This design was run with modified .lib files in place of the original ASAP7 PDK's. Gate delays, capacitances and power were changed (see the excerpt below), so these are not the results of the original ASAP7. The PDK's .lef, .gds and wire RC files are unchanged.

## src/rtl/serial_subtractor_n_bit_if.sv

```systemverilog
// Operand/result bundle for the bit-serial subtractor.
// Carries ovf only when SERIAL_SUB_OVF_EN is defined.
interface serial_subtractor_n_bit_if #(
    parameter int N = 4
);
    logic         start;
    logic [N-1:0] a;
    logic [N-1:0] b;
    logic         bin;
    logic         busy;
    logic         done;
    logic [N-1:0] diff;
    logic         bout;
`ifdef SERIAL_SUB_OVF_EN
    logic         ovf;
`endif

    modport master (
        output start, a, b, bin,
        input  busy, done, diff, bout
`ifdef SERIAL_SUB_OVF_EN
        , input ovf
`endif
    );

    modport slave (
        input  start, a, b, bin,
        output busy, done, diff, bout
`ifdef SERIAL_SUB_OVF_EN
        , output ovf
`endif
    );
endinterface

```

## src/rtl/serial_subtractor_n_bit.sv

```systemverilog
// Bit-serial N-bit subtractor: one bit per SHIFT cycle, LSB first, result latched on entry to DONE.
// Optional signed-overflow flag built only when SERIAL_SUB_OVF_EN is defined.
module serial_subtractor_n_bit #(
    parameter int N = 4
) (
    input  logic                      clk,
    input  logic                      rst,
    serial_subtractor_n_bit_if.slave  bus
);
    localparam int CW = $clog2(N + 1);
    localparam logic [CW-1:0] CNT_LAST = CW'(N - 1);
    localparam logic [CW-1:0] CNT_ONE  = CW'(1);

    typedef enum logic [1:0] {
        IDLE  = 2'd0,
        SHIFT = 2'd1,
        DONE  = 2'd2
    } state_t;

    state_t        state_q, state_d;
    logic [CW-1:0] cnt_q, cnt_d;
    logic [N-1:0]  a_q, a_d;
    logic [N-1:0]  b_q, b_d;
    logic          br_q, br_d;
    logic [N-1:0]  res_q, res_d;
    logic [N-1:0]  diff_q, diff_d;
    logic          bout_q, bout_d;
    logic          busy_q, busy_d;
    logic          done_q, done_d;
`ifdef SERIAL_SUB_OVF_EN
    logic          a_msb_q, a_msb_d;
    logic          b_msb_q, b_msb_d;
    logic          ovf_q, ovf_d;
`endif

    logic          ai_s;
    logic          bi_s;
    logic          d_bit_s;
    logic          br_nxt_s;
    logic [N-1:0]  res_shift_s;

    // One full-subtractor step on the current LSBs of the operand shift registers.
    always_comb begin
        ai_s        = a_q[0];
        bi_s        = b_q[0];
        d_bit_s     = ai_s ^ bi_s ^ br_q;
        br_nxt_s    = (~ai_s & bi_s) | (~(ai_s ^ bi_s) & br_q);
        res_shift_s = {d_bit_s, res_q[N-1:1]};
    end

    // Next-state and datapath control; results load from the final step's combinational values.
    always_comb begin
        state_d = state_q;
        cnt_d   = cnt_q;
        a_d     = a_q;
        b_d     = b_q;
        br_d    = br_q;
        res_d   = res_q;
        diff_d  = diff_q;
        bout_d  = bout_q;
        busy_d  = 1'b0;
        done_d  = 1'b0;
`ifdef SERIAL_SUB_OVF_EN
        a_msb_d = a_msb_q;
        b_msb_d = b_msb_q;
        ovf_d   = ovf_q;
`endif
        case (state_q)
            IDLE: begin
                if (bus.start) begin
                    a_d     = bus.a;
                    b_d     = bus.b;
                    br_d    = bus.bin;
                    cnt_d   = {CW{1'b0}};
                    res_d   = {N{1'b0}};
                    state_d = SHIFT;
                    busy_d  = 1'b1;
`ifdef SERIAL_SUB_OVF_EN
                    a_msb_d = bus.a[N-1];
                    b_msb_d = bus.b[N-1];
`endif
                end else begin
                    state_d = IDLE;
                end
            end
            SHIFT: begin
                a_d   = {1'b0, a_q[N-1:1]};
                b_d   = {1'b0, b_q[N-1:1]};
                br_d  = br_nxt_s;
                res_d = res_shift_s;
                cnt_d = cnt_q + CNT_ONE;
                if (cnt_q == CNT_LAST) begin
                    state_d = DONE;
                    done_d  = 1'b1;
                    diff_d  = res_shift_s;
                    bout_d  = br_nxt_s;
`ifdef SERIAL_SUB_OVF_EN
                    ovf_d   = (a_msb_q ^ b_msb_q) & (res_shift_s[N-1] ^ a_msb_q);
`endif
                end else begin
                    state_d = SHIFT;
                    busy_d  = 1'b1;
                end
            end
            DONE: begin
                state_d = IDLE;
            end
            default: begin
                state_d = IDLE;
            end
        endcase
    end

    // State and datapath registers; reset abandons any operation in flight.
    always_ff @(posedge clk or posedge rst) begin
        if (rst) begin
            state_q <= IDLE;
            cnt_q   <= {CW{1'b0}};
            a_q     <= {N{1'b0}};
            b_q     <= {N{1'b0}};
            br_q    <= 1'b0;
            res_q   <= {N{1'b0}};
            diff_q  <= {N{1'b0}};
            bout_q  <= 1'b0;
            busy_q  <= 1'b0;
            done_q  <= 1'b0;
`ifdef SERIAL_SUB_OVF_EN
            a_msb_q <= 1'b0;
            b_msb_q <= 1'b0;
            ovf_q   <= 1'b0;
`endif
        end else begin
            state_q <= state_d;
            cnt_q   <= cnt_d;
            a_q     <= a_d;
            b_q     <= b_d;
            br_q    <= br_d;
            res_q   <= res_d;
            diff_q  <= diff_d;
            bout_q  <= bout_d;
            busy_q  <= busy_d;
            done_q  <= done_d;
`ifdef SERIAL_SUB_OVF_EN
            a_msb_q <= a_msb_d;
            b_msb_q <= b_msb_d;
            ovf_q   <= ovf_d;
`endif
        end
    end

    assign bus.busy = busy_q;
    assign bus.done = done_q;
    assign bus.diff = diff_q;
    assign bus.bout = bout_q;
`ifdef SERIAL_SUB_OVF_EN
    assign bus.ovf  = ovf_q;
`endif
endmodule

```

## src/flat_wrapper.sv

```systemverilog
// flat-port wrapper written by rule: the top's interface ports become plain ports
module serial_subtractor_n_bit_flat 
#(
    parameter int N = 4
)
  (clk, rst, bus_start, bus_a, bus_b, bus_bin, bus_busy, bus_done, bus_diff, bus_bout);
  serial_subtractor_n_bit_if #(.N(N)) bus_i ();
  input  logic clk;
  input  logic rst;
  input wire logic [$bits(bus_i.start)-1:0] bus_start;
  input wire logic [$bits(bus_i.a)-1:0] bus_a;
  input wire logic [$bits(bus_i.b)-1:0] bus_b;
  input wire logic [$bits(bus_i.bin)-1:0] bus_bin;
  output wire logic [$bits(bus_i.busy)-1:0] bus_busy;
  output wire logic [$bits(bus_i.done)-1:0] bus_done;
  output wire logic [$bits(bus_i.diff)-1:0] bus_diff;
  output wire logic [$bits(bus_i.bout)-1:0] bus_bout;
  assign bus_i.start = bus_start;
  assign bus_i.a = bus_a;
  assign bus_i.b = bus_b;
  assign bus_i.bin = bus_bin;
  assign bus_busy = bus_i.busy;
  assign bus_done = bus_i.done;
  assign bus_diff = bus_i.diff;
  assign bus_bout = bus_i.bout;
  serial_subtractor_n_bit #(.N(N)) u_core (.clk(clk), .rst(rst), .bus(bus_i));
endmodule
```

## config.mk

```make
export PLATFORM = asap7
export DESIGN_NAME = serial_subtractor_n_bit_flat
export DESIGN_NICKNAME = d
export VERILOG_FILES = /design/src/rtl/serial_subtractor_n_bit_if.sv /design/src/rtl/serial_subtractor_n_bit.sv /design/src/flat_wrapper.sv
export SDC_FILE = /design/constraint.sdc
export NUM_CORES = 1
export LEC_CHECK = 0
export BUFFER_PORTS_ARGS = -buffer_cell BUFx2_ASAP7_75t_R
export CAP_MARGIN = 10
export CORE_UTILIZATION = 23
export CORNER = TC
export CTS_CLUSTER_SIZE = 28
export DETAILED_ROUTE_END_ITERATION = 10
export GPL_TIMING_DRIVEN = 0
export MAX_ROUTING_LAYER = M5
export PLACE_DENSITY_LB_ADDON = 0.25
export SYNTH_ARGS = -nofsm -noshare
export SYNTH_HDL_FRONTEND = slang
export SYNTH_SLANG_ARGS = --single-unit
export TC_NLDM_LIB_FILES = /design/modified/asap7sc7p5t_AO_RVT_TT_nldm_211120.lib /design/modified/asap7sc7p5t_INVBUF_RVT_TT_nldm_220122.lib /design/modified/asap7sc7p5t_OA_RVT_TT_nldm_211120.lib /design/modified/asap7sc7p5t_SIMPLE_RVT_TT_nldm_211120.lib /design/modified/asap7sc7p5t_SEQ_RVT_TT_nldm_220123.lib
```

## constraint.sdc

```tcl
# times in ps, capacitances in fF
create_clock -name clk -period 810 [get_ports clk]
set_input_delay 121.5 -clock clk [delete_from_list [all_inputs] [get_ports clk]]
set_output_delay 121.5 -clock clk [all_outputs]
set_load 0.5 [all_outputs]
```

## asap7_excerpts/config.mk

```make
# From asap7/config.mk (excerpt)
# A value set with ?= is a default, which the design's own settings replace.
export DONT_USE_CELLS          = *x1p*_ASAP7* *xp*_ASAP7*
export DONT_USE_CELLS          += SDF* ICG*
export PLACE_DENSITY ?= 0.60
export MIN_ROUTING_LAYER       ?= M2
export MIN_CLK_ROUTING_LAYER   ?= M4
export MAX_ROUTING_LAYER       ?= M7
```

## asap7_excerpts/tech.lef

```lef
# From asap7/lef/asap7_tech_1x_201209.lef (excerpt)
LAYER M2
  TYPE ROUTING ;
  DIRECTION HORIZONTAL ;
  WIDTH 0.018 ;
  PITCH 0.045 0.036 ;
END M2
LAYER M3
  TYPE ROUTING ;
  DIRECTION VERTICAL ;
  PITCH 0.036 ;
  WIDTH 0.018 ;
END M3
LAYER M4
  TYPE ROUTING ;
  DIRECTION HORIZONTAL ;
  PITCH 0.048 ;
  WIDTH 0.024 ;
END M4
LAYER M5
  TYPE ROUTING ;
  DIRECTION VERTICAL ;
  PITCH 0.048 ;
  WIDTH 0.024 ;
END M5
LAYER M6
  TYPE ROUTING ;
  DIRECTION HORIZONTAL ;
  PITCH 0.064 ;
  WIDTH 0.032 ;
END M6
LAYER M7
  TYPE ROUTING ;
  DIRECTION VERTICAL ;
  PITCH 0.064 ;
  WIDTH 0.032 ;
  TYPE ROUTING ;
  DIRECTION VERTICAL ;
END M7
# From asap7/lef/asap7sc7p5t_28_R_1x_220121a.lef (excerpt)
SITE asap7sc7p5t
  CLASS CORE ;
  SIZE 0.054 BY 0.270 ;
END asap7sc7p5t
```

## asap7_excerpts/setRC.tcl

```tcl
# From asap7/setRC.tcl (excerpt)
# kohm/um and fF/um, for estimates until the routed wires are extracted.
set_layer_rc -layer M2 -resistance 4.62311E-02 -capacitance 1.84542E-01
set_layer_rc -layer M3 -resistance 3.63251E-02 -capacitance 1.53955E-01
set_layer_rc -layer M4 -resistance 2.03083E-02 -capacitance 1.89434E-01
set_layer_rc -layer M5 -resistance 1.93005E-02 -capacitance 1.71593E-01
set_layer_rc -layer M6 -resistance 1.18619E-02 -capacitance 1.76146E-01
set_layer_rc -layer M7 -resistance 1.25311E-02 -capacitance 1.47030E-01
set_wire_rc -signal -resistance 3.23151E-02 -capacitance 1.73323E-01
set_wire_rc -clock -resistance 5.13971E-02 -capacitance 1.44549E-01
```

## asap7_excerpts/modified/cells.lib

```liberty
/* modified .lib: these are not the original PDK's values */
/* Excerpt of the modified library that the flow read. Cells: for some kinds of gate, the type with
   the most total area after synthesis. Some cells of the worst setup path after layout are
   included. Some of that path's arcs have their delay table, with only the index points near the
   path's slews and loads. The other tables are samples, cut to their first index points. All files
   have the units and conditions of the first. Everything else is left out. */
/* /design/modified/asap7sc7p5t_AO_RVT_TT_nldm_211120.lib (modified) */
library (asap7sc7p5t_AO_RVT_TT_nldm_211120) {
  delay_model : table_lookup;
  capacitive_load_unit (1,ff);
  leakage_power_unit : "1pW";
  time_unit : "1ps";
  voltage_unit : "1V";
  nom_voltage : 0.7;
  lu_table_template (delay_template_7x7_x1) {
    variable_1 : input_net_transition;
    variable_2 : total_output_net_capacitance;
  }
  power_lut_template (power_template_7x7_x1) {
    variable_1 : input_transition_time;
    variable_2 : total_output_net_capacitance;
  }
  cell (AOI21x1_ASAP7_75t_R) {
    area : 0.11664;
    leakage_power () {
      value : 162.508;
    }
    pin (Y) {
      direction : output;
      function : "(!A1 * !B) + (!A2 * !B)";
      timing () {
        related_pin : "A1";
        timing_sense : negative_unate;
        timing_type : combinational;
        cell_rise (delay_template_7x7_x1) {
          index_1 ("5, 10, 20");
          index_2 ("0.36, 0.72");
          values ( \
            "7.81279, 9.27388", \
            "9.00534, 10.4526", \
            "10.7847, 12.5269" \
          );
        }
      }
      internal_power () {
        related_pin : "B";
        when : "(!A1 * !A2)";
        rise_power (power_template_7x7_x1) {
          index_1 ("5, 10, 20");
          index_2 ("0.36, 0.72, 1.44");
          values ( \
            "0.25873, 0.262756, 0.267668", \
            "0.25287, 0.257877, 0.262407", \
            "0.252603, 0.252541, 0.254113" \
          );
        }
      }
    }
    pin (A1) {
      direction : input;
      capacitance : 1.1904;
    }
    pin (A2) {
      direction : input;
      capacitance : 1.03072;
    }
    pin (B) {
      direction : input;
      capacitance : 1.21378;
    }
  }
}
/* /design/modified/asap7sc7p5t_INVBUF_RVT_TT_nldm_220122.lib (modified) */
library (asap7sc7p5t_INVBUF_RVT_TT_nldm_211120) {
  lu_table_template (delay_template_7x7_x1) {
    variable_1 : input_net_transition;
    variable_2 : total_output_net_capacitance;
  }
  power_lut_template (power_template_7x7_x1) {
    variable_1 : input_transition_time;
    variable_2 : total_output_net_capacitance;
  }
  cell (BUFx12f_ASAP7_75t_R) {
    area : 0.26244;
    leakage_power () {
      value : 924.956;
    }
    pin (Y) {
      direction : output;
      function : "A";
    }
    pin (A) {
      direction : input;
      capacitance : 2.4366;
    }
  }
  cell (BUFx2_ASAP7_75t_R) {
    area : 0.0729;
    pin (Y) {
      direction : output;
      function : "A";
      timing () {
        related_pin : "A";
        timing_sense : positive_unate;
        timing_type : combinational;
        cell_rise (delay_template_7x7_x1) {
          index_1 ("20, 40");
          index_2 ("1.44, 2.88");
          values ( \
            "28.4259, 32.6592", \
            "35.3652, 39.7312" \
          );
        }
        cell_fall (delay_template_7x7_x1) {
          index_1 ("20, 40");
          index_2 ("5.76, 11.52");
          values ( \
            "40.9798, 53.4991", \
            "49.5433, 61.982" \
          );
        }
      }
    }
    pin (A) {
      direction : input;
      capacitance : 0.55565;
    }
  }
  cell (INVx1_ASAP7_75t_R) {
    area : 0.04374;
    leakage_power () {
      value : 42.9734;
    }
    pin (Y) {
      direction : output;
      function : "!A";
      internal_power () {
        related_pin : "A";
        rise_power (power_template_7x7_x1) {
          index_1 ("5, 10, 20");
          index_2 ("0.72, 1.44, 2.88");
          values ( \
            "0.0923978, 0.0948153, 0.0964486", \
            "0.0883401, 0.0906209, 0.0913193", \
            "0.0869174, 0.0883591, 0.0912251" \
          );
        }
      }
    }
    pin (A) {
      direction : input;
      capacitance : 0.68812;
    }
  }
  cell (INVx2_ASAP7_75t_R) {
    area : 0.05832;
    pin (Y) {
      direction : output;
      function : "!A";
      timing () {
        related_pin : "A";
        timing_sense : negative_unate;
        timing_type : combinational;
        cell_rise (delay_template_7x7_x1) {
          index_1 ("20, 40, 80");
          index_2 ("5.76, 11.52");
          values ( \
            "22.6507, 35.0031", \
            "30.3142, 43.1642", \
            "41.5293, 58.7172" \
          );
        }
      }
    }
    pin (A) {
      direction : input;
      capacitance : 1.32402;
    }
  }
}
/* /design/modified/asap7sc7p5t_OA_RVT_TT_nldm_211120.lib (modified) */
library (asap7sc7p5t_OA_RVT_TT_nldm_211120) {
  lu_table_template (delay_template_7x7_x1) {
    variable_1 : input_net_transition;
    variable_2 : total_output_net_capacitance;
  }
  cell (OA211x2_ASAP7_75t_R) {
    area : 0.11664;
    leakage_power () {
      value : 188.551;
    }
    pin (Y) {
      direction : output;
      function : "(A1 * B * C) + (A2 * B * C)";
      timing () {
        related_pin : "A1";
        timing_sense : positive_unate;
        timing_type : combinational;
        cell_rise (delay_template_7x7_x1) {
          index_1 ("5, 10, 20");
          index_2 ("1.44, 2.88");
          values ( \
            "28.1331, 32.6104", \
            "29.64, 34.1228", \
            "32.9498, 37.4165" \
          );
        }
      }
    }
    pin (A1) {
      direction : input;
      capacitance : 0.42464;
    }
    pin (A2) {
      direction : input;
      capacitance : 0.44971;
    }
    pin (B) {
      direction : input;
      capacitance : 0.342616;
    }
    pin (C) {
      direction : input;
      capacitance : 0.351875;
    }
  }
}
/* /design/modified/asap7sc7p5t_SIMPLE_RVT_TT_nldm_211120.lib (modified) */
library (asap7sc7p5t_SIMPLE_RVT_TT_nldm_211120) {
  lu_table_template (delay_template_7x7_x1) {
    variable_1 : input_net_transition;
    variable_2 : total_output_net_capacitance;
  }
  cell (AND2x2_ASAP7_75t_R) {
    area : 0.08748;
    leakage_power () {
      value : 109.344;
    }
    pin (Y) {
      direction : output;
      function : "(A * B)";
      timing () {
        related_pin : "A";
        timing_sense : positive_unate;
        timing_type : combinational;
        cell_rise (delay_template_7x7_x1) {
          index_1 ("5, 10");
          index_2 ("1.44, 2.88, 5.76");
          values ( \
            "21.3875, 25.3314, 32.1834", \
            "22.7207, 26.6527, 33.5311" \
          );
        }
      }
    }
    pin (A) {
      direction : input;
      capacitance : 0.439827;
    }
    pin (B) {
      direction : input;
      capacitance : 0.478953;
    }
  }
  cell (FAx1_ASAP7_75t_R) {
    area : 0.20412;
    leakage_power () {
      value : 248.261;
    }
    pin (CON) {
      direction : output;
      function : "(!A * !B) + (!A * !CI) + (!B * !CI)";
      timing () {
        related_pin : "A";
        timing_sense : negative_unate;
        timing_type : combinational;
        cell_rise (delay_template_7x7_x1) {
          index_1 ("5, 10, 20");
          index_2 ("0.72, 1.44");
          values ( \
            "22.9266, 29.652", \
            "24.8363, 31.6259", \
            "28.2534, 35.0346" \
          );
        }
      }
    }
    pin (SN) {
      direction : output;
      function : "(A * B * !CI) + (A * !B * CI) + (!A * B * CI) + (!A * !B * !CI)";
    }
    pin (A) {
      direction : input;
      capacitance : 1.55292;
    }
    pin (B) {
      direction : input;
      capacitance : 1.6972;
    }
    pin (CI) {
      direction : input;
      capacitance : 1.27029;
    }
  }
  cell (NAND2x1_ASAP7_75t_R) {
    area : 0.08748;
    leakage_power () {
      value : 91.2355;
    }
    pin (Y) {
      direction : output;
      function : "(!A) + (!B)";
      timing () {
        related_pin : "A";
        timing_sense : negative_unate;
        timing_type : combinational;
        cell_rise (delay_template_7x7_x1) {
          index_1 ("5, 10, 20");
          index_2 ("0.72, 1.44");
          values ( \
            "12.1412, 15.6093", \
            "14.1482, 17.7302", \
            "18.4283, 21.9428" \
          );
        }
      }
    }
    pin (A) {
      direction : input;
      capacitance : 1.00008;
    }
    pin (B) {
      direction : input;
      capacitance : 1.00023;
    }
  }
  cell (NOR2x1_ASAP7_75t_R) {
    area : 0.08748;
    leakage_power () {
      value : 102.578;
    }
    pin (Y) {
      direction : output;
      function : "(!A * !B)";
      timing () {
        related_pin : "A";
        timing_sense : negative_unate;
        timing_type : combinational;
        cell_rise (delay_template_7x7_x1) {
          index_1 ("5, 10");
          index_2 ("0.72, 1.44, 2.88");
          values ( \
            "16.6181, 21.6417, 31.5383", \
            "19.3104, 24.3736, 34.3217" \
          );
        }
      }
    }
    pin (A) {
      direction : input;
      capacitance : 0.771047;
    }
    pin (B) {
      direction : input;
      capacitance : 0.783229;
    }
  }
  cell (OR3x1_ASAP7_75t_R) {
    area : 0.08748;
    leakage_power () {
      value : 103.726;
    }
    pin (Y) {
      direction : output;
      function : "(A) + (B) + (C)";
      timing () {
        related_pin : "A";
        timing_sense : positive_unate;
        timing_type : combinational;
        cell_rise (delay_template_7x7_x1) {
          index_1 ("5, 10, 20");
          index_2 ("0.72, 1.44");
          values ( \
            "23.4163, 28.8024", \
            "26.3655, 31.7414", \
            "31.4255, 36.8144" \
          );
        }
      }
    }
    pin (A) {
      direction : input;
      capacitance : 0.455462;
    }
    pin (B) {
      direction : input;
      capacitance : 0.425858;
    }
    pin (C) {
      direction : input;
      capacitance : 0.426078;
    }
  }
  cell (TIEHIx1_ASAP7_75t_R) {
    area : 0.04374;
    leakage_power () {
      value : 0.57871;
    }
    pin (H) {
      direction : output;
      function : "1";
    }
  }
}
/* /design/modified/asap7sc7p5t_SEQ_RVT_TT_nldm_220123.lib (modified) */
library (asap7sc7p5t_SEQ_RVT_TT_nldm_220123) {
  lu_table_template (delay_template_7x7) {
    variable_1 : input_net_transition;
    variable_2 : total_output_net_capacitance;
  }
  power_lut_template (passive_power_template_7x1) {
    variable_1 : input_transition_time;
  }
  cell (DFFASRHQNx1_ASAP7_75t_R) {
    area : 0.37908;
    leakage_power () {
      value : 190.446;
    }
    pin (QN) {
      direction : output;
      function : "IQN";
      timing () {
        related_pin : "CLK";
        timing_sense : non_unate;
        timing_type : rising_edge;
        cell_fall (delay_template_7x7) {
          index_1 ("40, 80");
          index_2 ("0.72, 1.44");
          values ( \
            "59.891, 65.4378", \
            "67.68, 73.2451" \
          );
        }
      }
    }
    pin (CLK) {
      direction : input;
      capacitance : 0.439754;
      internal_power () {
        when : "(!D * !RESETN * !SETN * !QN)";
        rise_power (passive_power_template_7x1) {
          index_1 ("5, 10");
          values ( \
            "0.19492, 0.192799" \
          );
        }
      }
    }
    pin (D) {
      direction : input;
      capacitance : 0.533595;
    }
    pin (RESETN) {
      direction : input;
      capacitance : 0.7028;
    }
    pin (SETN) {
      direction : input;
      capacitance : 1.02548;
    }
    ff (IQN,IQNN) {
      clear : "!SETN";
      clocked_on : "CLK";
      next_state : "!D";
      preset : "!RESETN";
    }
  }
}
```

(results with the modified .lib)
# Use of the excerpt's cells after synthesis
[synth_cells_by_type]
columns = ["lib_cell", "n", "area_um2"]
rows = [
  ["DFFASRHQNx1", 22, 8.340],
  ["INVx1", 21, 0.919],
  ["AOI21x1", 7, 0.816],
  ["OA211x2", 7, 0.816],
  ["OR3x1", 7, 0.612],
  ["NAND2x1", 5, 0.437],
  ["BUFx12f", 1, 0.262],
  ["BUFx2", 3, 0.219],
  ["FAx1", 1, 0.204],
  ["AND2x2", 2, 0.175],
  ["NOR2x1", 2, 0.175],
  ["INVx2", 2, 0.117],
  ["TIEHIx1", 1, 0.044],
  ["types not in the excerpt (10)", 24, 2.610],
  ["all cells", 105, 15.746],
]

# Cell delays on the worst setup path of the routed design
# Loads are pin plus wire capacitance. Wire resistance can move a delay away from a plain table lookup.
[layout_path_start]
path_type = "register -> output"
launch_clk_at_ps = 63.0
[layout_path_arcs]
columns = ["lib_cell", "pins", "edges", "wire_delay_in_ps", "input_transition_ps", "load_cap_fF", "arc_delay_ps", "t_out_ps"]
rows = [
  ["DFFASRHQNx1", "CLK->QN", "rise->fall", 0.0, 49.7, 1.02, 64.1, 127.1],
  ["BUFx2", "A->Y", "fall->fall", 0.1, 22.5, 7.12, 44.5, 171.6],
  ["INVx2", "A->Y", "fall->rise", 0.5, 38.4, 6.05, 30.2, 202.3],
  ["BUFx2", "A->Y", "rise->rise", 0.5, 37.6, 0.81, 32.6, 235.4],
]
[layout_capture]
arrival_time_ps = 235.5
required_ps = 688.5
setup_slack_ps = 453.0

(results with the modified .lib)
==> impl_metrics.toml <==
[placed_design]
portBuffers = 18
dp.cells = 204
finalWeightedCongestion = 0.531
dpl.hpwl_um = 216

[cells_and_area]
multi_input_area_um2 = 5.55
n_fill_cell = 326
drive_above_1_share = 0.318
area_growth_pct = 27.1
final_net_count = 162
diodes = 0
seqCellArea_um2 = 8.34
stdcell_count = 208

[sta]
finalSetupViolCount = 0
timing.setup.tns_ps = 0
holdWs_ps = 50.7
report.final.slew_viol_count = 0
finalHoldViolations = 0
finalCriticalPeriod_ps = 357
max_freq_ghz = 2.80
tightest_slew_ps = 197
slew_headroom = 0.386
rsz0062_at_grt = "no"
fin_skew_ps = 5.92
min_period_over_period = 0.441

[setup_path]
r2r-start = "u_core.bus.done"
path_buf_inv = 3
r2r_slack_ps = 512
slowest_stage = "DFFASRHQNx1"
cp-end-kind = "output port"
crit_chain = "BUFx2 -> INVx2 -> BUFx2"
r2r-end = "u_core.bus.diff[0]"
r2r_cells = 6
cpMostUsedCell = "BUFx2"
critPathMaxStageDelay_ps = 64
critPathKind = "reg -> out"
worstPathArrival_ps = 235
critical_path.top_delay_family = "buffers and inverters"
critPathMaxFanout = 10
start_kind = "flip-flop"
required_ps = 689

[drt]
drcViolationCount = 0
wl_um = 287
vias_per_cell = 4.99
antenna_left = 0
wl_m3_um = 148
first_iter_violations = 12
route.m4.wl_um = 15
vias = 1037
wl_per_cell_um = 1.38
dr.pass1.iters = 3
wl_m2_um = 109

[cts]
cts_buffers = 3
cts_tree = "built"
post-cts-setup-buffers = 0
cts-root-buf = "BUFx2"
ctsResizeCount = 0
cts_hold_buf = 0
htree_levels = 1
cts_sinks = 22
cts_buffer_depth = 2
clk_pin_slew_ps = 50
clkLatencyLatePin_ps = 63

[logic_synthesis]
ys_top_cells_by_count = "DFFASRHQNx1 (22), INVx1 (21)"
synth.most_common_cell = "DFFASRHQNx1"
syn-mean-instance-area_um2 = 0.150
ys_seq_area_frac = 0.530
synth-seq-cells = 22
synth_compound_area_frac = 0.227
synth-xor-area-share = 0
synth_top_cell_by_area = "DFFASRHQNx1"
synth_area_leaders = "DFFASRHQNx1 (53%), INVx1 (5.8%), AOI21x1 (5.2%)"
yosys_warnings = 1
synth_comb_area_leader = "compound AO/OA/AOI/OAI gates"
synth_flop_cell = "DFFASRHQNx1"
synth_top_area_share = 0.530
synthAdderAreaFrac = 0.0130
synth_simple_gate_area_frac = 0.113
ys_types = 23
syn_inst = 105
synth_area_um2 = 15.7
synth-async-reset-ratio = 1.00

[floorplan]
initial_core_util = 0.237
rows = 30
die_w_um = 10.3
ios = 19
dieArea_um2 = 106
core_um2 = 66.5
dieHeight_um = 10.3

[hold_path]
holdPathStages = 1
hold_start = "u_core.a_q[1]"
min_to = "u_core.a_q[1]"
hold_class = "reg -> reg"

[pwr]
power_leakage_nw = 11.5
seqPwrFrac = 0.340
ir_drop_mv = 1.04
power_frac_clock = 0.102
switching_share = 0.426
p_per_area_mw_per_mm2 = 7220
power.internal_w = 0.0000829
p_switching_w = 0.0000616
power_frac_comb = 0.558

[grt]
grt_pass1_wl_um = 478
grt_pass1_vias = 1032
grt_max_degree = 23
grt.total_usage = 0.0454
overflow = 0

[outcome]
status = "finished clean"

[run]
maxCapViolCount = 0
## worst reg2reg max path: cells and delay by family (launching register included)
kind / cells / stage delay [ps]
buffers and inverters: 4 / 103
AND/OR/NAND/NOR: 1 / 97
flip-flops: 1 / 64
AO/OA/AOI/OAI: 1 / 25
## cell type report
cell class | count | area share
buffer | 5 | 0.0313
clock inverter | 1 | 0.00364
tap | 60 | 0.0874
sequential | 22 | 0.417
inverter | 24 | 0.0590
timing repair buffer | 18 | 0.0656
multi-input combinational | 53 | 0.277
tie | 22 | 0.0481
clock buffer | 3 | 0.0109
## cells in the final DEF (no fill, tap or decap), types with 3 or more instances in the layout
master       netlist  layout
BUFx2              3      24
DFFASRHQNx1       22      22
TIEHIx1            1      22
INVx1             21      21
OA21x2             7       7
OR3x1              7       7
OA211x2            7       7
AOI21x1            7       7
NAND2x1            5       5
AO21x1             4       4
AO32x1             3       3
## power by group through the flow
stage	Combinational (W)	Sequential, W	Clock (W)
after floorplan	0.0000672	0.0000490	0
after global placement	0.0000805	0.0000501	0
after detailed placement	0.0000817	0.0000504	0
after CTS	0.0000819	0.0000494	0.0000154
after global routing	0.0000859	0.0000502	0.0000159
final	0.0000806	0.0000492	0.0000147
## metrics by stage
step | util | power (W) | worst slack [ps] | area (um^2)
after floorplan | - | 0.000116 | 531 | 16.7
after global placement | 0.297 | 0.000131 | 509 | 19.7
after detailed placement | 0.297 | 0.000132 | 508 | 19.7
after CTS | 0.301 | 0.000147 | 448 | 20.0
after global routing | 0.301 | 0.000152 | 439 | 20.0
final | 0.301 | 0.000144 | 453 | 20.0
## flip-flops by register name (all words and copies together) (netlist names), 3 cells and up
register and flops:
u_core.b_q 4, u_core.a_q 4, u_core.bus.diff 4, u_core.cnt_q 3
u_core.res_q 3
## worst max path at each step
stage | start | endpoint | slack, ps | cells after the start
final | u_core.state_q[0] | bus_busy | 453 | 3
after floorplan | u_core.bus.done | u_core.bus.bout | 531 | 6
after CTS | u_core.state_q[0] | bus_busy | 448 | 3
after global routing | u_core.state_q[0] | bus_busy | 439 | 3
after detailed placement | bus_start | u_core.a_q[1] | 508 | 5
after global placement | bus_start | u_core.a_q[1] | 509 | 5
## logic make-up after synthesis
group,after synthesis
buffers and inverters,29
other,1
AO/OA/AOI/OAI,32
adder cells (fa/ha/maj),1
AND/OR/NAND/NOR,20
flip-flops,22
## per-layer routing
metal  up-vias  share of wire  global-route usage
M1         405              -                   -
M2         582           0.38              0.0672
M3          35           0.52              0.0729
M4          15          0.052              0.0105
M5           0          0.052              0.0195
M6           0              0                   -
M7           -              0                   -
Power figures use the tool's default switching activity.
